File: config.mk
export PLATFORM = asap7
export DESIGN_NAME = cmos_pixel_capture
export DESIGN_NICKNAME = d
export VERILOG_FILES = /design/src/rtl/cmos_pixel_capture.sv
export SDC_FILE = /design/constraint.sdc
export NUM_CORES = 1
export LEC_CHECK = 0
export ABC_AREA = 1
export BUFFER_PORTS_ARGS = -buffer_cell BUFx4_ASAP7_75t_R
export CORE_MARGIN = 1
export CORE_UTILIZATION = 66
export CORNER = WC
export CTS_BUF_LIST = BUFx4_ASAP7_75t_R BUFx8_ASAP7_75t_R
export DETAILED_ROUTE_END_ITERATION = 8
export PLACE_DENSITY = 0.95
export SYNTH_ARGS = -nofsm -noshare
export SYNTH_HDL_FRONTEND = slang
export SYNTH_SLANG_ARGS = --single-unit
File: constraint.sdc
# times in ps, capacitances in fF
create_clock -name clk_i -period 1350 [get_ports clk_i]
set_clock_uncertainty 20 [all_clocks]
set_input_delay 67.5 -clock clk_i [delete_from_list [all_inputs] [get_ports clk_i]]
set_output_delay 67.5 -clock clk_i [all_outputs]
set_load 2 [all_outputs]
File: src/rtl/cmos_pixel_capture.sv
// Capture engine for an 8-bit CMOS byte stream: pairs bytes into pixels and issues frame-buffer writes.
// Define CAPTURE_DECIMATE_EN to build the 2:1 horizontal/vertical decimation path.
module cmos_pixel_capture #(
    parameter int H_ACTIVE   = 320,
    parameter int V_ACTIVE   = 240,
    parameter int ADDR_WIDTH = $clog2(H_ACTIVE * V_ACTIVE),
    parameter int DATA_WIDTH = 12
) (
    input  logic                  clk_i,
    input  logic                  reset_i,
    input  logic                  cam_valid_i,
    input  logic                  vsync_cmos_i,
    input  logic                  href_cmos_i,
    input  logic [7:0]            pixel_data_cmos_i,
    input  logic [1:0]            mode_i,
    input  logic                  capture_en_i,
    input  logic                  single_i,
    input  logic                  decim_i,
    output logic                  we_o,
    output logic [ADDR_WIDTH-1:0] waddr_o,
    output logic [DATA_WIDTH-1:0] wdata_o,
    output logic                  busy_o,
    output logic                  frame_done_o,
    output logic                  overflow_o,
    output logic                  line_err_o
);
    localparam logic [2:0] S_IDLE       = 3'd0;
    localparam logic [2:0] S_SYNC_WAIT  = 3'd1;
    localparam logic [2:0] S_FRAME_WAIT = 3'd2;
    localparam logic [2:0] S_ACTIVE     = 3'd3;
    localparam logic [2:0] S_HOLD       = 3'd4;

    localparam int COL_W = $clog2(H_ACTIVE + 1);
    localparam int ROW_W = $clog2(V_ACTIVE + 1);
    localparam int AW1   = ADDR_WIDTH + 1;
    localparam logic [COL_W-1:0] H_LIM = COL_W'(H_ACTIVE);
    localparam logic [ROW_W-1:0] V_LIM = ROW_W'(V_ACTIVE);

    logic [2:0]            state_q, state_d;
    logic                  href_q, vsync_q;
    logic [1:0]            mode_q, mode_d;
    logic                  phase_q, phase_d;
    logic [7:0]            b0_q, b0_d;
    logic [COL_W-1:0]      col_q, col_d;
    logic [ROW_W-1:0]      row_q, row_d;
    logic [AW1-1:0]        row_base_q, row_base_d;
    logic                  we_q, we_d;
    logic [ADDR_WIDTH-1:0] waddr_q, waddr_d;
    logic [DATA_WIDTH-1:0] wdata_q, wdata_d;
    logic                  busy_q, busy_d;
    logic                  done_q, done_d;
    logic                  ovf_q, ovf_d;
    logic                  lerr_q, lerr_d;

    logic href_rise, href_fall, vs_rise, vs_fall;
    logic frame_start, line_end, byte_take, byte_phase, pix_done;
    logic line_skip, pix_skip;

    assign href_rise   = href_cmos_i & ~href_q;
    assign href_fall   = ~href_cmos_i & href_q;
    assign vs_rise     = vsync_cmos_i & ~vsync_q;
    assign vs_fall     = ~vsync_cmos_i & vsync_q;
    assign frame_start = (state_q == S_FRAME_WAIT) & vs_fall;
    assign line_end    = (state_q == S_ACTIVE) & href_fall;
    assign byte_take   = (state_q == S_ACTIVE) & cam_valid_i & href_cmos_i;
    // A byte arriving with the href rising edge always starts a new pixel.
    assign byte_phase  = href_rise ? 1'b0 : phase_q;
    assign pix_done    = byte_take & byte_phase;

    function automatic logic [DATA_WIDTH-1:0] fmt_pixel(input logic [1:0] mode,
                                                         input logic [7:0] b0,
                                                         input logic [7:0] b1);
        case (mode)
            2'b01:   return DATA_WIDTH'({b0, b1});
            2'b10:   return DATA_WIDTH'({b0[7:4], b0[7:4], b0[7:4]});
            default: return DATA_WIDTH'({b0[7:4], b0[2:0], b1[7], b1[4:1]});
        endcase
    endfunction

`ifdef CAPTURE_DECIMATE_EN
    logic decim_q, decim_d, line_odd_q, line_odd_d, pix_odd_q, pix_odd_d;

    always_comb begin
        decim_d    = decim_q;
        line_odd_d = line_odd_q;
        pix_odd_d  = pix_odd_q;
        if (frame_start) begin
            decim_d    = decim_i;
            line_odd_d = 1'b0;
            pix_odd_d  = 1'b0;
        end else begin
            if (line_end) line_odd_d = ~line_odd_q;
            if (href_rise) pix_odd_d = 1'b0;
            else if (pix_done) pix_odd_d = ~pix_odd_q;
        end
    end

    always_ff @(posedge clk_i or posedge reset_i) begin
        if (reset_i) begin
            decim_q    <= 1'b0;
            line_odd_q <= 1'b0;
            pix_odd_q  <= 1'b0;
        end else begin
            decim_q    <= decim_d;
            line_odd_q <= line_odd_d;
            pix_odd_q  <= pix_odd_d;
        end
    end

    assign line_skip = decim_q & line_odd_q;
    assign pix_skip  = decim_q & pix_odd_q;
`else
    logic decim_unused;
    assign decim_unused = decim_i;
    assign line_skip    = 1'b0;
    assign pix_skip     = 1'b0;
`endif

    always_comb begin
        // NOTE: every next-state signal gets a default first, so no path can infer a latch.
        state_d    = state_q;
        mode_d     = mode_q;
        phase_d    = phase_q;
        b0_d       = b0_q;
        col_d      = col_q;
        row_d      = row_q;
        row_base_d = row_base_q;
        we_d       = 1'b0;
        waddr_d    = waddr_q;
        wdata_d    = wdata_q;
        busy_d     = busy_q;
        done_d     = 1'b0;
        ovf_d      = ovf_q;
        lerr_d     = lerr_q;

        if (byte_take) begin
            phase_d = ~byte_phase;
            if (!byte_phase) b0_d = pixel_data_cmos_i;
        end else if (href_rise) begin
            phase_d = 1'b0;
        end
        if (href_rise) col_d = '0;

        if (pix_done && !line_skip && !pix_skip) begin
            if (col_q >= H_LIM) lerr_d = 1'b1;
            else                col_d  = col_q + COL_W'(1);
            if (row_q >= V_LIM) ovf_d  = 1'b1;
            if (col_q < H_LIM && row_q < V_LIM) begin
                we_d    = 1'b1;
                waddr_d = ADDR_WIDTH'(row_base_q + AW1'(col_q));
                wdata_d = fmt_pixel(mode_q, b0_q, pixel_data_cmos_i);
            end
        end

        if (line_end) begin
            if (phase_q) lerr_d = 1'b1;
            col_d = '0;
            // row and row_base stop at the bottom of the buffer so the address never wraps
            if (!line_skip && row_q < V_LIM) begin
                row_d      = row_q + ROW_W'(1);
                row_base_d = row_base_q + AW1'(H_ACTIVE);
            end
        end

        case (state_q)
            S_IDLE:       if (capture_en_i) state_d = S_SYNC_WAIT;
            S_SYNC_WAIT:  if (vsync_cmos_i) state_d = S_FRAME_WAIT;
            S_FRAME_WAIT: begin
                if (vs_fall) begin
                    state_d    = S_ACTIVE;
                    mode_d     = mode_i;
                    phase_d    = 1'b0;
                    col_d      = '0;
                    row_d      = '0;
                    row_base_d = '0;
                    ovf_d      = 1'b0;
                    lerr_d     = 1'b0;
                    busy_d     = 1'b1;
                end
            end
            S_ACTIVE: begin
                if (vs_rise) begin
                    done_d = 1'b1;
                    busy_d = 1'b0;
                    if (single_i)          state_d = S_HOLD;
                    else if (capture_en_i) state_d = S_SYNC_WAIT;
                    else                   state_d = S_IDLE;
                end
            end
            S_HOLD:       if (!capture_en_i) state_d = S_IDLE;
            default:      state_d = S_IDLE;
        endcase
    end

    always_ff @(posedge clk_i or posedge reset_i) begin
        // NOTE: sequential state uses non-blocking assignments so every register samples pre-edge values.
        if (reset_i) begin
            state_q    <= S_IDLE;
            href_q     <= 1'b0;
            vsync_q    <= 1'b0;
            mode_q     <= 2'b00;
            phase_q    <= 1'b0;
            b0_q       <= 8'h00;
            col_q      <= '0;
            row_q      <= '0;
            row_base_q <= '0;
            we_q       <= 1'b0;
            waddr_q    <= '0;
            wdata_q    <= '0;
            busy_q     <= 1'b0;
            done_q     <= 1'b0;
            ovf_q      <= 1'b0;
            lerr_q     <= 1'b0;
        end else begin
            state_q    <= state_d;
            href_q     <= href_cmos_i;
            vsync_q    <= vsync_cmos_i;
            mode_q     <= mode_d;
            phase_q    <= phase_d;
            b0_q       <= b0_d;
            col_q      <= col_d;
            row_q      <= row_d;
            row_base_q <= row_base_d;
            we_q       <= we_d;
            waddr_q    <= waddr_d;
            wdata_q    <= wdata_d;
            busy_q     <= busy_d;
            done_q     <= done_d;
            ovf_q      <= ovf_d;
            lerr_q     <= lerr_d;
        end
    end

    assign we_o         = we_q;
    assign waddr_o      = waddr_q;
    assign wdata_o      = wdata_q;
    assign busy_o       = busy_q;
    assign frame_done_o = done_q;
    assign overflow_o   = ovf_q;
    assign line_err_o   = lerr_q;
endmodule

## Word-level counts from Yosys, hierarchy flattened

Index checks and enable logic that the tools add are counted.

- Input port bits: 18
- Flip-flop bits (word level): 85
- Output and inout port bits: 34
- Word-level logic and storage cells: 100

- Reduce and logical (&&, ||, !) cells: 8
- Bitwise gates (word level): 13
- Add/sub/neg operators: 4
- Multiplexer cells: 44
- Eq/ne operators: 11
- $lt $le $gt $ge: 4

Operators by type and width:

| kind | count |
|---|---|
| 18-bit 2-to-1 mux | 4 |
| 9-bit 2-to-1 mux | 6 |
| 8-bit 2-to-1 mux | 4 |
| 12-bit one-hot mux with 2 select lines | 1 |
| 1-bit 2-to-1 mux | 21 |
| 18-bit by 9-bit adder with 18-bit output, second input constant | 1 |
| 3-bit 2-to-1 mux | 6 |
| 17-bit by 9-bit adder with 17-bit output | 1 |
| 3-bit one-hot mux with 5 select lines | 1 |
| 2-bit != test, second input constant | 5 |
| 9-bit by 1-bit adder with 9-bit output, second input constant | 1 |
| 9-bit >= comparator, second input constant | 1 |
| 9-bit < comparator, second input constant | 1 |
| 8-bit by 1-bit adder with 8-bit output, second input constant | 1 |
| 1-bit AND | 8 |
| 8-bit >= comparator, second input constant | 1 |
| 8-bit < comparator, second input constant | 1 |
| 3-bit by 2-bit equality test with 1-bit output, second input constant | 2 |
| 2-bit AND reduction | 3 |
| 1-bit NOT | 5 |
| 5-bit AND reduction | 1 |
| 3-bit by 1-bit equality test with 1-bit output, second input constant | 1 |
| 3-bit equality test, second input constant | 1 |
| 3-bit zero test | 1 |
| other kinds (6) | 6 |

## Longest topological paths before layout

Gate-level depths: netlist of run 1.

- Depth after elaboration: 9
- Mapped depth: 8
- Mapped depth without buffers: 8

## Worst setup path before layout of run 1

Ideal clock, no wire load.

- Kind: register to register
- Start: register state_q[2]
- End: register waddr_q[16] (netlist: waddr_o[16])
- Path buffers: 0
- Cell stages (with the launch flop): 8
- Setup time: 39.4 ps
- Clock period less this slack: 458.0 ps
- Required time: 1,290.6 ps
- Data arrival time: 398.6 ps
- Slack: 892.0 ps
- Cell sequence: DFFASRHQNx1 > INVx4 > NOR3x2 > NAND3x2 > NOR2x2 > NAND2x2 > NAND2x1 > OAI21x1

- Cells in the longest elaborated chain, start to end: 5

RTL lines:

| item | RTL line | RTL |
|---|---|---|
| start: declaration | 39 | `logic [2:0] state_q, state_d;` |
| start signal: assignment | 215 | `state_q <= state_d;` |
| 3-bit by 2-bit equality test with 1-bit output | 65 | `assign byte_take = (state_q == S_ACTIVE) & cam_valid_i & href_cmos_i;` |
| 1-bit AND (2 in a row) | 65 |  |
| 1-bit AND | 68 | `assign pix_done = byte_take & byte_phase;` |
| 2-bit AND reduction (no source line) | n/a |  |
| end signal: assignment | 225 | `waddr_q <= waddr_d;` |
| end: declaration | 48 | `logic [ADDR_WIDTH-1:0] waddr_q, waddr_d;` |

No other way between the ends.
A chain may end at the register's enable or synchronous reset.

## Final worst setup path of run 1

- Start: register state_q[2]
- End: register waddr_q[15] (netlist: waddr_o[15])

The elaborated chain is that of the path after synthesis.

==> summary.md, run 1 <==
| Metric | Value |
|---|---|
| Largest net degree at the start of global routing | 51 |
| Seq. cell area | 29.57 um2 |
| Total track usage | 9.968% |
| H-tree depth | 3 |
| Combinational share of power | 47.5% |
| Switching part of the total | 38.77% |
| Width of the die | 11.91 um |
| Hold Fails Final Rpt | 0 |
| Final HPWL DP | 820.7 um |
| Nets@finish | 631 |
| Root Driver | BUFx4 |
| First-pass GRT wire length | 1833 um |
| Critical path capture point type | register |
| Setup Slack @ Placement | 814.6 ps |
| Setup crit start kind | register |
| Reg2Reg Launch Point | state_q[2] |
| Max incr delay on CP | 125 ps |
| Reg clk slew, reported paths | 37 ps |
| Max-cap violations | 0 |
| Height of the die | 11.91 um |
| Seq/Total Area, Yosys | 45.61% |
| Max_slew headroom | 23.57% |
| Reg2reg end | waddr_o[15] |
| Final period utilization | 40.25% |
| Worst path slowest cell | DFFASRHQNx1 |
| Layout cell share with drive strength beyond 1 | 22.37% |
| Top-area cell type share of the netlist area | 45.61% |
| Worst hold path type | input port to async pin |
| Synth Register Bits | 78 |
| RD Place Congestion | 0.5386 |
| Worst Path Max Fanout | 50 |
| CTS tree | done |
| Starting Density | 67.49% |
| DR DRC count | 0 |
| Filler cells | 411 |
| Full die area | 141.8 um2 |
| Per-cell routed wire length | 1.579 um |
| CTS Buf Count | 9 |
| Kind of critical path | register to register |
| Yosys warnings | 1 |
| First-pass DRT Iterations | 4 |
| Area of the multi-input gates | 30.52 um2 |
| Post-DRT Antenna Nets | 0 |
| Synth-to-layout area growth | 18.89% |
| RSZ-0062 raised after global routing | no |
| # rows | 36 |
| R2r setup slk | 807 ps |
| DRT M2 WL | 368 um |
| Vias after detailed routing | 4322 |
| Clock Latency Late Sink | 91 ps |
| Internal power | 145.9 uW |
| Clk pwr share | 12.3% |
| Number of setup violations in the final report | 0 |
| Ant diodes | 0 |
| DP Area | 74.88 um2 |
| Final instance area | 77.07 um2 |
| Crit path cell chain | INVx4, NOR3x2, NAND3x2, NOR3x1, BUFx3, NOR2x1, AOI21x1 |
| M3 wire len | 594 um |
| Post-CTS Setup Bufs | 0 |
| Status | completed |
| Vias in the first global route | 4217 |
| Post-Synthesis Mean Instance Area | 0.1376 um2 |
| Routed WL | 1088 um |
| Switching power | 92.86 uW |
| Synthesized area | 64.82 um2 |
| 1st-iter DRT viols | 99 |
| # clock sinks | 78 |
| Max Freq | 1840 MHz |
| M4 routed WL | 94 um |
| Netlist cell types | 32 |
| PD cells | 3108 nW/um2 |
| Worst Hold Margin | 7.137 ps |
| Core region area | 96.05 um2 |
| Gate Count Post-Synth | 471 |
| Seq pwr share | 40.2% |
| Hold Buf Count CTS | 8 |
| Vias per cell | 6.273 |
| Worst slew pin tran | 244.6 ps |
| Post-CTS sizing | 0 |
| Final Slew Violations | 0 |
| Synth top area cells | DFFASRHQNx1 (46%), NOR2x1 (7.8%), NAND2x1 (6.6%) |
| Setup TNS | 0 ps |
| Worst setup margin | 806.6 ps |
| Req. time, crit path | 1388 ps |
| Worst path arrival time | 581 ps |
| CTS max path bufs | 2 |
| Remaining Overflow, GRT | 0 |
| Worst IR Drop VDD | 1.668 mV |
| Worst r2r path cells | 7 |
| Port Buffers | 50 |
| Static leakage | 737.2 nW |
| Post-synth top area cell | DFFASRHQNx1 |
| IO Count | 52 |
| Min Tclk post-route | 543.4 ps |
synthesized netlist by cell type:
cell          n
BUFx2         6
NOR2x1       58
AO22x1        1
BUFx3         3
AND3x1       17
AOI211x1      2
OAI21x1      25
OAI22x1       1
NAND2x1      49
NAND3x1       7
AO21x1       42
XOR2x2       12
AND2x2       11
NOR3x1        2
XNOR2x2       1
NOR2x2        3
INVx4         1
INVx2         1
TIEHIx1       1
AOI22x1       1
OA211x2       4
AOI21x1      21
INVx1        88
NOR3x2        1
OR3x1         9
OA21x2       17
AND2x4        1
AND4x1        1
OR2x2         1
NAND2x2       3
DFFASRHQNx1  78
NAND3x2       3
power by group through the flow:
stage,logic (mW),clock network [mW],registers [mW]
floorplan,0.0882,0,0.0953
global placement,0.111,0,0.0968
detailed placement,0.113,0,0.0976
CTS,0.114,0.0297,0.0962
global route,0.120,0.0315,0.0976
finish,0.114,0.0295,0.0962
sequential cells by signal, summed over array words and instances (netlist names), 2 cells and up:
register,cells
waddr_o,17
wdata_o,12
row_base_q,11
col_q,9
b0_q,8
row_q,8
state_q,3
mode_q,2
cell families (layout without fill, tap and decap cells):
kind of cell	Yosys count	count (layout)	synth area share, %
compound gates	114	114	18.53
buf+inv	99	168	7.242
simple gates	166	166	25.33
other cells	1	78	0.06748
flops	78	78	45.61
xor+xnor	13	13	3.216
cell type report:
type,count,area share (%)
clock buffers,9,1.192
clock inverters,6,0.6054
inverters,90,5.221
multi-input cells,293,39.60
flip-flops and latches,78,38.37
well taps,72,2.724
tie cells,78,4.427
repair buffers,63,7.870
worst max path at each step:
stage	startpoint	end	slack (ps)	cells after the start
floorplan	state_q[2]	waddr_o[16]	892	7
global placement	state_q[2]	waddr_o[0]	823	7
detailed placement	state_q[2]	wdata_o[7]	815	7
CTS	state_q[2]	wdata_o[7]	811	7
global route	state_q[2]	waddr_o[11]	784	7
finish	state_q[2]	waddr_o[15]	807	7
placed cells by master, fill, tap and decap left out, types with 17 or more instances in the layout:
cell	count
INVx1	87
DFFASRHQNx1	78
TIEHIx1	78
BUFx4	59
NOR2x1	58
NAND2x1	49
AO21x1	42
OAI21x1	25
AOI21x1	21
OA21x2	17
AND3x1	17
worst max-delay path, delay by kind of cell, from the launching register on:
kind	cells	cell delay (ps)
flip-flops	1	125
buffers and inverters	2	149
AND/OR/NAND/NOR	4	168
AO/OA/AOI/OAI	1	29
metrics by stage:
stage | util, % | power (mW) | std cells
2_1_floorplan | - | 0.1835 | 548
3_3_place_gp | 77.96 | 0.2080 | 663
3_5_place_dp | 77.96 | 0.2106 | 663
4_1_cts | 80.01 | 0.2399 | 686
5_1_grt | 80.24 | 0.2488 | 689
6_report | 80.24 | 0.2395 | 689
per-layer routing:
metal / part of all wire, % / track usage [%]
M5: 2.8 / 2.665
M3: 55 / 22.01
M6: 0 / 0
M4: 8.6 / 2.632
M7: 0 / 0
M2: 34 / 21.23
(Power assumes the default switching activity.)
==> inputs of run 2 (changes only) <==
--- a/config.mk
+++ b/config.mk
@@ -8,11 +8,11 @@
 export ABC_AREA = 1
 export BUFFER_PORTS_ARGS = -buffer_cell BUFx4_ASAP7_75t_R
 export CORE_MARGIN = 1
-export CORE_UTILIZATION = 66
+export CORE_UTILIZATION = 55
 export CORNER = WC
 export CTS_BUF_LIST = BUFx4_ASAP7_75t_R BUFx8_ASAP7_75t_R
 export DETAILED_ROUTE_END_ITERATION = 8
-export PLACE_DENSITY = 0.95
+export PLACE_DENSITY = 0.91
 export SYNTH_ARGS = -nofsm -noshare
 export SYNTH_HDL_FRONTEND = slang
 export SYNTH_SLANG_ARGS = --single-unit
==> constraint.sdc (replaced) <==
# times in ps, capacitances in fF
create_clock -name clk_i -period 460 [get_ports clk_i]
set_clock_uncertainty 20 [all_clocks]
set_input_delay 23 -clock clk_i [delete_from_list [all_inputs] [get_ports clk_i]]
set_output_delay 23 -clock clk_i [all_outputs]
set_load 2 [all_outputs]
==> run 2 against run 1 <==
  * Setup slack worse by 790 ps
  * Fmax is 22% higher
  * Die area is 17% higher
  * Sequential cell count stayed put
  * Combinational power grew to 3.1 times the previous value
  * Via count is 5.0% higher
  * Largest cell class unchanged
  * Largest power group unchanged
==> summary.md, run 2 (synthesized netlist as in run 1, its figures left out) <==
| Metric | Value |
|---|---|
| Status | completed |
| Min Tclk post-route | 444.5 ps |
| Switching power | 272.6 uW |
| Worst hold path type | input port to register |
| RSZ-0062 raised after global routing | no |
| CTS tree | done |
| Ant diodes | 0 |
| Reg clk slew, reported paths | 35 ps |
| Starting Density | 57.00% |
| Non-Filler Instances | 737 |
| Remaining Overflow, GRT | 0 |
| Switching part of the total | 38.05% |
| Port Buffers | 50 |
| Per-cell routed wire length | 1.531 um |
| PD cells | 8890 nW/um2 |
| Seq pwr share | 38.8% |
| Worst slew pin tran | 205.0 ps |
| Most common cell after layout, fill and taps aside | INVx1 |
| Kind of critical path | register to register |
| Layout cell share with drive strength beyond 1 | 27.31% |
| Most frequent cells in the layout | INVx1 (87), DFFASRHQNx1 (78), TIEHIx1 (78) |
| Worst Hold Margin | 4.480 ps |
| Vias per cell | 6.157 |
| Setup crit start kind | register |
| DRT M2 WL | 392 um |
| Post-DRT Antenna Nets | 0 |
| Final period utilization | 96.62% |
| IO Count | 52 |
| Max-cap violations | 0 |
| Nets@finish | 673 |
| Worst setup margin | 15.54 ps |
| Max_slew headroom | 35.94% |
| RD Place Congestion | 0.5500 |
| Worst IR Drop VDD | 4.932 mV |
| Vias in the first global route | 4363 |
| CTS Buf Count | 9 |
| Routed WL | 1128 um |
| Setup TNS | 0 ps |
| Worst path arrival time | 487 ps |
| Vias after detailed routing | 4538 |
| M4 routed WL | 118 um |
| H-tree depth | 3 |
| Clock Latency Late Sink | 91 ps |
| Final Slew Violations | 0 |
| Number of setup violations in the final report | 0 |
| # rows | 39 |
| Max Freq | 2250 MHz |
| Internal power | 443.0 uW |
| Synth-to-layout area growth | 24.31% |
| Critical path capture point type | register |
| Placed Cells | 686 |
| Setup Slack @ Placement | 5.412 ps |
| First-pass GRT wire length | 1910 um |
| Static leakage | 803.6 nW |
| DR DRC count | 0 |
| Full die area | 165.3 um2 |
| Clk pwr share | 12.2% |
| Largest register FFs | 17 |
| Final HPWL DP | 868.7 um |
| Height of the die | 12.86 um |
| First-pass DRT Iterations | 4 |
| Total track usage | 8.667% |
| M3 wire len | 600 um |
| Root Driver | BUFx4 |
| Fin util | 70.86% |
| Width of the die | 12.86 um |
| Hold Fails Final Rpt | 0 |
| CTS max path bufs | 2 |
| # clock sinks | 78 |
| Req. time, crit path | 502 ps |
| Combinational share of power | 49.0% |
| Largest net degree at the start of global routing | 46 |
| Worst Path Max Fanout | 6 |
| Core region area | 113.7 um2 |
| 1st-iter DRT viols | 93 |
## run 2: cell count changes in the layout (fill, tap and decap cells not counted)
cell	before	now
BUFx4	59	61
BUFx4f	0	1
BUFx5	0	3
BUFx2	12	45
INVx5	1	0
BUFx3	1	6
INVx3	4	3
## run 2: metal layers
layer	GRT usage [%]	part of all wire, %
M2	18.83	35
M3	18.69	53
M4	2.827	10
M5	1.921	1.5
M6	0	0
M7	0	0
## run 2: timing repair
| action | in CTS | in global routing |
|---|---|---|
| pin swaps | 0 | 3 |
| setup buffers | 2 | 5 |
| setup endpoints to repair | 1 | 12 |
| hold buffers | 28 | 1 |
| resized for setup | 0 | 4 |
| hold endpoints to repair | 69 | 1 |
## run 2: path summary, 6_finish.rpt
path                            startpoint          to  slack (ps)  cells after the start
worst max-delay path            state_q[2]    row_q[5]          16                      7
worst min-delay path             mode_i[1]   mode_q[1]           4                      4
worst max register to register  state_q[2]    row_q[5]          16                      7
worst min register to register      busy_o      busy_o          64                      1
max in group asynchronous          reset_i    row_q[4]         254                      5
min in group asynchronous          reset_i  waddr_o[0]          22                      4
## run 2: power groups by stage
stage               Combinational (mW)  Sequential (mW)  Clock (mW)
finish                           0.351            0.278      0.0873
global route                     0.369            0.283      0.0934
CTS                              0.349            0.279      0.0884
detailed placement               0.341            0.283           0
global placement                 0.335            0.282           0
floorplan                        0.258            0.279           0
## run 2: layout make-up
cell class	instances	area (um2)
flip-flops and latches	78	29.57
fillers	519	33.14
tie cells	78	3.412
repair buffers	105	9.375
inverters	90	4.024
well taps	78	2.274
multi-input cells	293	30.52
clock inverters	4	0.2916
clock buffers	11	1.123
## run 2: worst max-delay path, stage by stage (launching register included)
cell	delay (ps)
DFFASRHQNx1	120
INVx4	26
NOR3x2	39
NAND2x1	71
INVx1	31
NAND2x1	37
XOR2x2	40
OA21x2	30
## run 2: metrics by stage
stage          power [mW]  cell area, um2
2_1_floorplan      0.5374           68.19
3_3_place_gp       0.6169           76.46
5_1_grt            0.7447           80.58
6_report           0.7164           80.58
4_1_cts            0.7160           80.07
3_5_place_dp       0.6245           76.46
==> inputs of run 3 (changes only) <==
--- a/config.mk
+++ b/config.mk
@@ -7,12 +7,15 @@
 export LEC_CHECK = 0
 export ABC_AREA = 1
 export BUFFER_PORTS_ARGS = -buffer_cell BUFx4_ASAP7_75t_R
+export CELL_PAD_IN_SITES_DETAIL_PLACEMENT = 1
+export CELL_PAD_IN_SITES_GLOBAL_PLACEMENT = 1
 export CORE_MARGIN = 1
-export CORE_UTILIZATION = 55
+export CORE_UTILIZATION = 44
 export CORNER = WC
 export CTS_BUF_LIST = BUFx4_ASAP7_75t_R BUFx8_ASAP7_75t_R
 export DETAILED_ROUTE_END_ITERATION = 8
-export PLACE_DENSITY = 0.91
+export MAX_ROUTING_LAYER = M5
+export PLACE_DENSITY = 0.9
 export SYNTH_ARGS = -nofsm -noshare
 export SYNTH_HDL_FRONTEND = slang
 export SYNTH_SLANG_ARGS = --single-unit
==> run 3 against run 2 <==
  * Register-to-register slack worse by 3 ps
  * Largest cell class unchanged
  * Sequential share of layout area is 0.35 points lower
  * Sequential cell count unchanged
  * Core utilization down 14 points
  * Die area up 21%
  * Global-route usage rose by 2.3 points
  * Critical endpoint is now col_q[4]
  * Clock power grew 4.1%
  * First-iteration DRC count up 27%
==> summary.md, run 3 (synthesized netlist as in run 1, its figures left out) <==
| Metric | Value |
|---|---|
| Req. time, crit path | 503 ps |
| Per-cell routed wire length | 1.770 um |
| Root Driver | BUFx4 |
| Post-DRT Antenna Nets | 0 |
| Total track usage | 11.00% |
| Status | completed |
| Worst hold path type | input port to register |
| Final period utilization | 97.33% |
| Vias after detailed routing | 4604 |
| Final Slew Violations | 0 |
| Max-cap violations | 0 |
| Vias per cell | 6.122 |
| Min Tclk post-route | 447.7 ps |
| Static leakage | 806.0 nW |
| Setup crit start kind | register |
| Nets@finish | 677 |
| Largest register FFs | 17 |
| Kind of critical path | register to register |
| Largest net degree at the start of global routing | 54 |
| DR DRC count | 0 |
| Routed WL | 1331 um |
| CTS Buf Count | 9 |
| Placed Cells | 694 |
| Worst path arrival time | 491 ps |
| Worst IR Drop VDD | 2.068 mV |
| Remaining Overflow, GRT | 0 |
| Clock Latency Late Sink | 94 ps |
| Filler cells | 1035 |
| Cells on Worst Hold Path | 4 |
| # clock sinks | 78 |
| H-tree depth | 3 |
| Worst r2r path cells | 7 |
| CTS tree | done |
| RD Place Congestion | 0.6036 |
| Full die area | 199.9 um2 |
| Fin util | 56.62% |
| Hold Fails Final Rpt | 0 |
| IO Count | 52 |
| Width of the die | 14.14 um |
| First-pass DRT Iterations | 3 |
| Final HPWL DP | 960.2 um |
| PD cells | 8911 nW/um2 |
| Worst Hold Margin | 6.434 ps |
| Vias in the first global route | 4561 |
| CTS max path bufs | 2 |
| Height of the die | 14.14 um |
| Port Buffers | 50 |
| Core region area | 143.7 um2 |
| First-pass GRT wire length | 2162 um |
| Critical path capture point type | register |
| Number of setup violations in the final report | 0 |
| Non-Filler Instances | 752 |
| # rows | 44 |
| Reg clk slew, reported paths | 38 ps |
| RSZ-0062 raised after global routing | yes |
| Ant diodes | 0 |
| Worst Path Max Fanout | 4 |
| Most frequent cells in the layout | INVx1 (87), DFFASRHQNx1 (78), TIEHIx1 (78) |
| Starting Density | 45.11% |
| Max_slew headroom | 55.74% |
| Layout cell share with drive strength beyond 1 | 28.16% |
| Setup Slack @ Placement | 12.67 ps |
| Max Freq | 2233 MHz |
| 1st-iter DRT viols | 118 |
| Worst slew pin tran | 141.6 ps |
| Synth-to-layout area growth | 25.51% |
| Worst setup margin | 12.27 ps |
| Most common cell after layout, fill and taps aside | INVx1 |
## run 3: cell count changes in the layout (fill, tap and decap cells not counted), sizes merged
cell  change
INV       +2
BUF       +3
## run 3: timing repair
item                                    4_1_cts  5_1_grt
hold buffers                                 32        4
gates resized for setup                       0        4
setup buffers                                 0        6
endpoints found under the hold margin        51        4
endpoints found under the setup margin        0       19
## run 3: critical path, stage by stage, from the launching register on
cell         delay (ps)
DFFASRHQNx1         117
BUFx2                52
AND3x1               49
NAND3x2              43
NAND2x2              32
BUFx2                44
AO21x1               39
AOI21x1              20
## run 3: layout make-up
| cell class | instances | area [um2] | area share, % |
|---|---|---|---|
| clock buffer | 10 | 1.021 | 1.254 |
| clock inverter | 6 | 0.4520 | 0.5556 |
| inverter | 90 | 4.024 | 4.946 |
| multi-input combinational | 293 | 30.63 | 37.65 |
| sequential | 78 | 29.57 | 36.34 |
| tap | 88 | 2.566 | 3.154 |
| tie | 78 | 3.412 | 4.194 |
| timing repair buffer | 109 | 9.681 | 11.90 |
## run 3: routing by layer
layer,routed length (um),GRT usage [%],vias up,share of wire [%]
M7,0,-,-,0
M6,0,-,0,0
M5,25,2.354,0,1.9
M4,97,2.014,30,7.3
M3,717,18.26,214,54
M2,491,18.40,2585,37
M1,-,-,1775,-
## run 3: where the power goes
group,leakage (nW),total [mW],switching (mW),internal (mW)
combinational,605,0.355,0.175,0.180
clock,23.2,0.0909,0.0560,0.0349
sequential,178,0.279,0.0516,0.227
## run 3: through the flow
| stage | TNS, ps | power [mW] | area, um2 |
|---|---|---|---|
| 2_1_floorplan | 0 | 0.5374 | 68.19 |
| 6_report | 0 | 0.7249 | 81.36 |
| 3_3_place_gp | 0 | 0.6216 | 76.66 |
| 3_5_place_dp | 0 | 0.6309 | 76.66 |
| 5_1_grt | -1.628 | 0.7539 | 81.36 |
| 4_1_cts | 0 | 0.7238 | 80.47 |
## run 3: path summary, 6_finish.rpt
path                                       from         end  slack [ps]
setup reg to reg                     state_q[2]    col_q[4]          12
max in group asynchronous               reset_i  wdata_o[6]         296
hold reg to reg                          busy_o      busy_o          65
min in group asynchronous               reset_i    col_q[4]          10
hold / removal             pixel_data_cmos_i[2]  wdata_o[1]           6
setup / recovery                     state_q[2]    col_q[4]          12
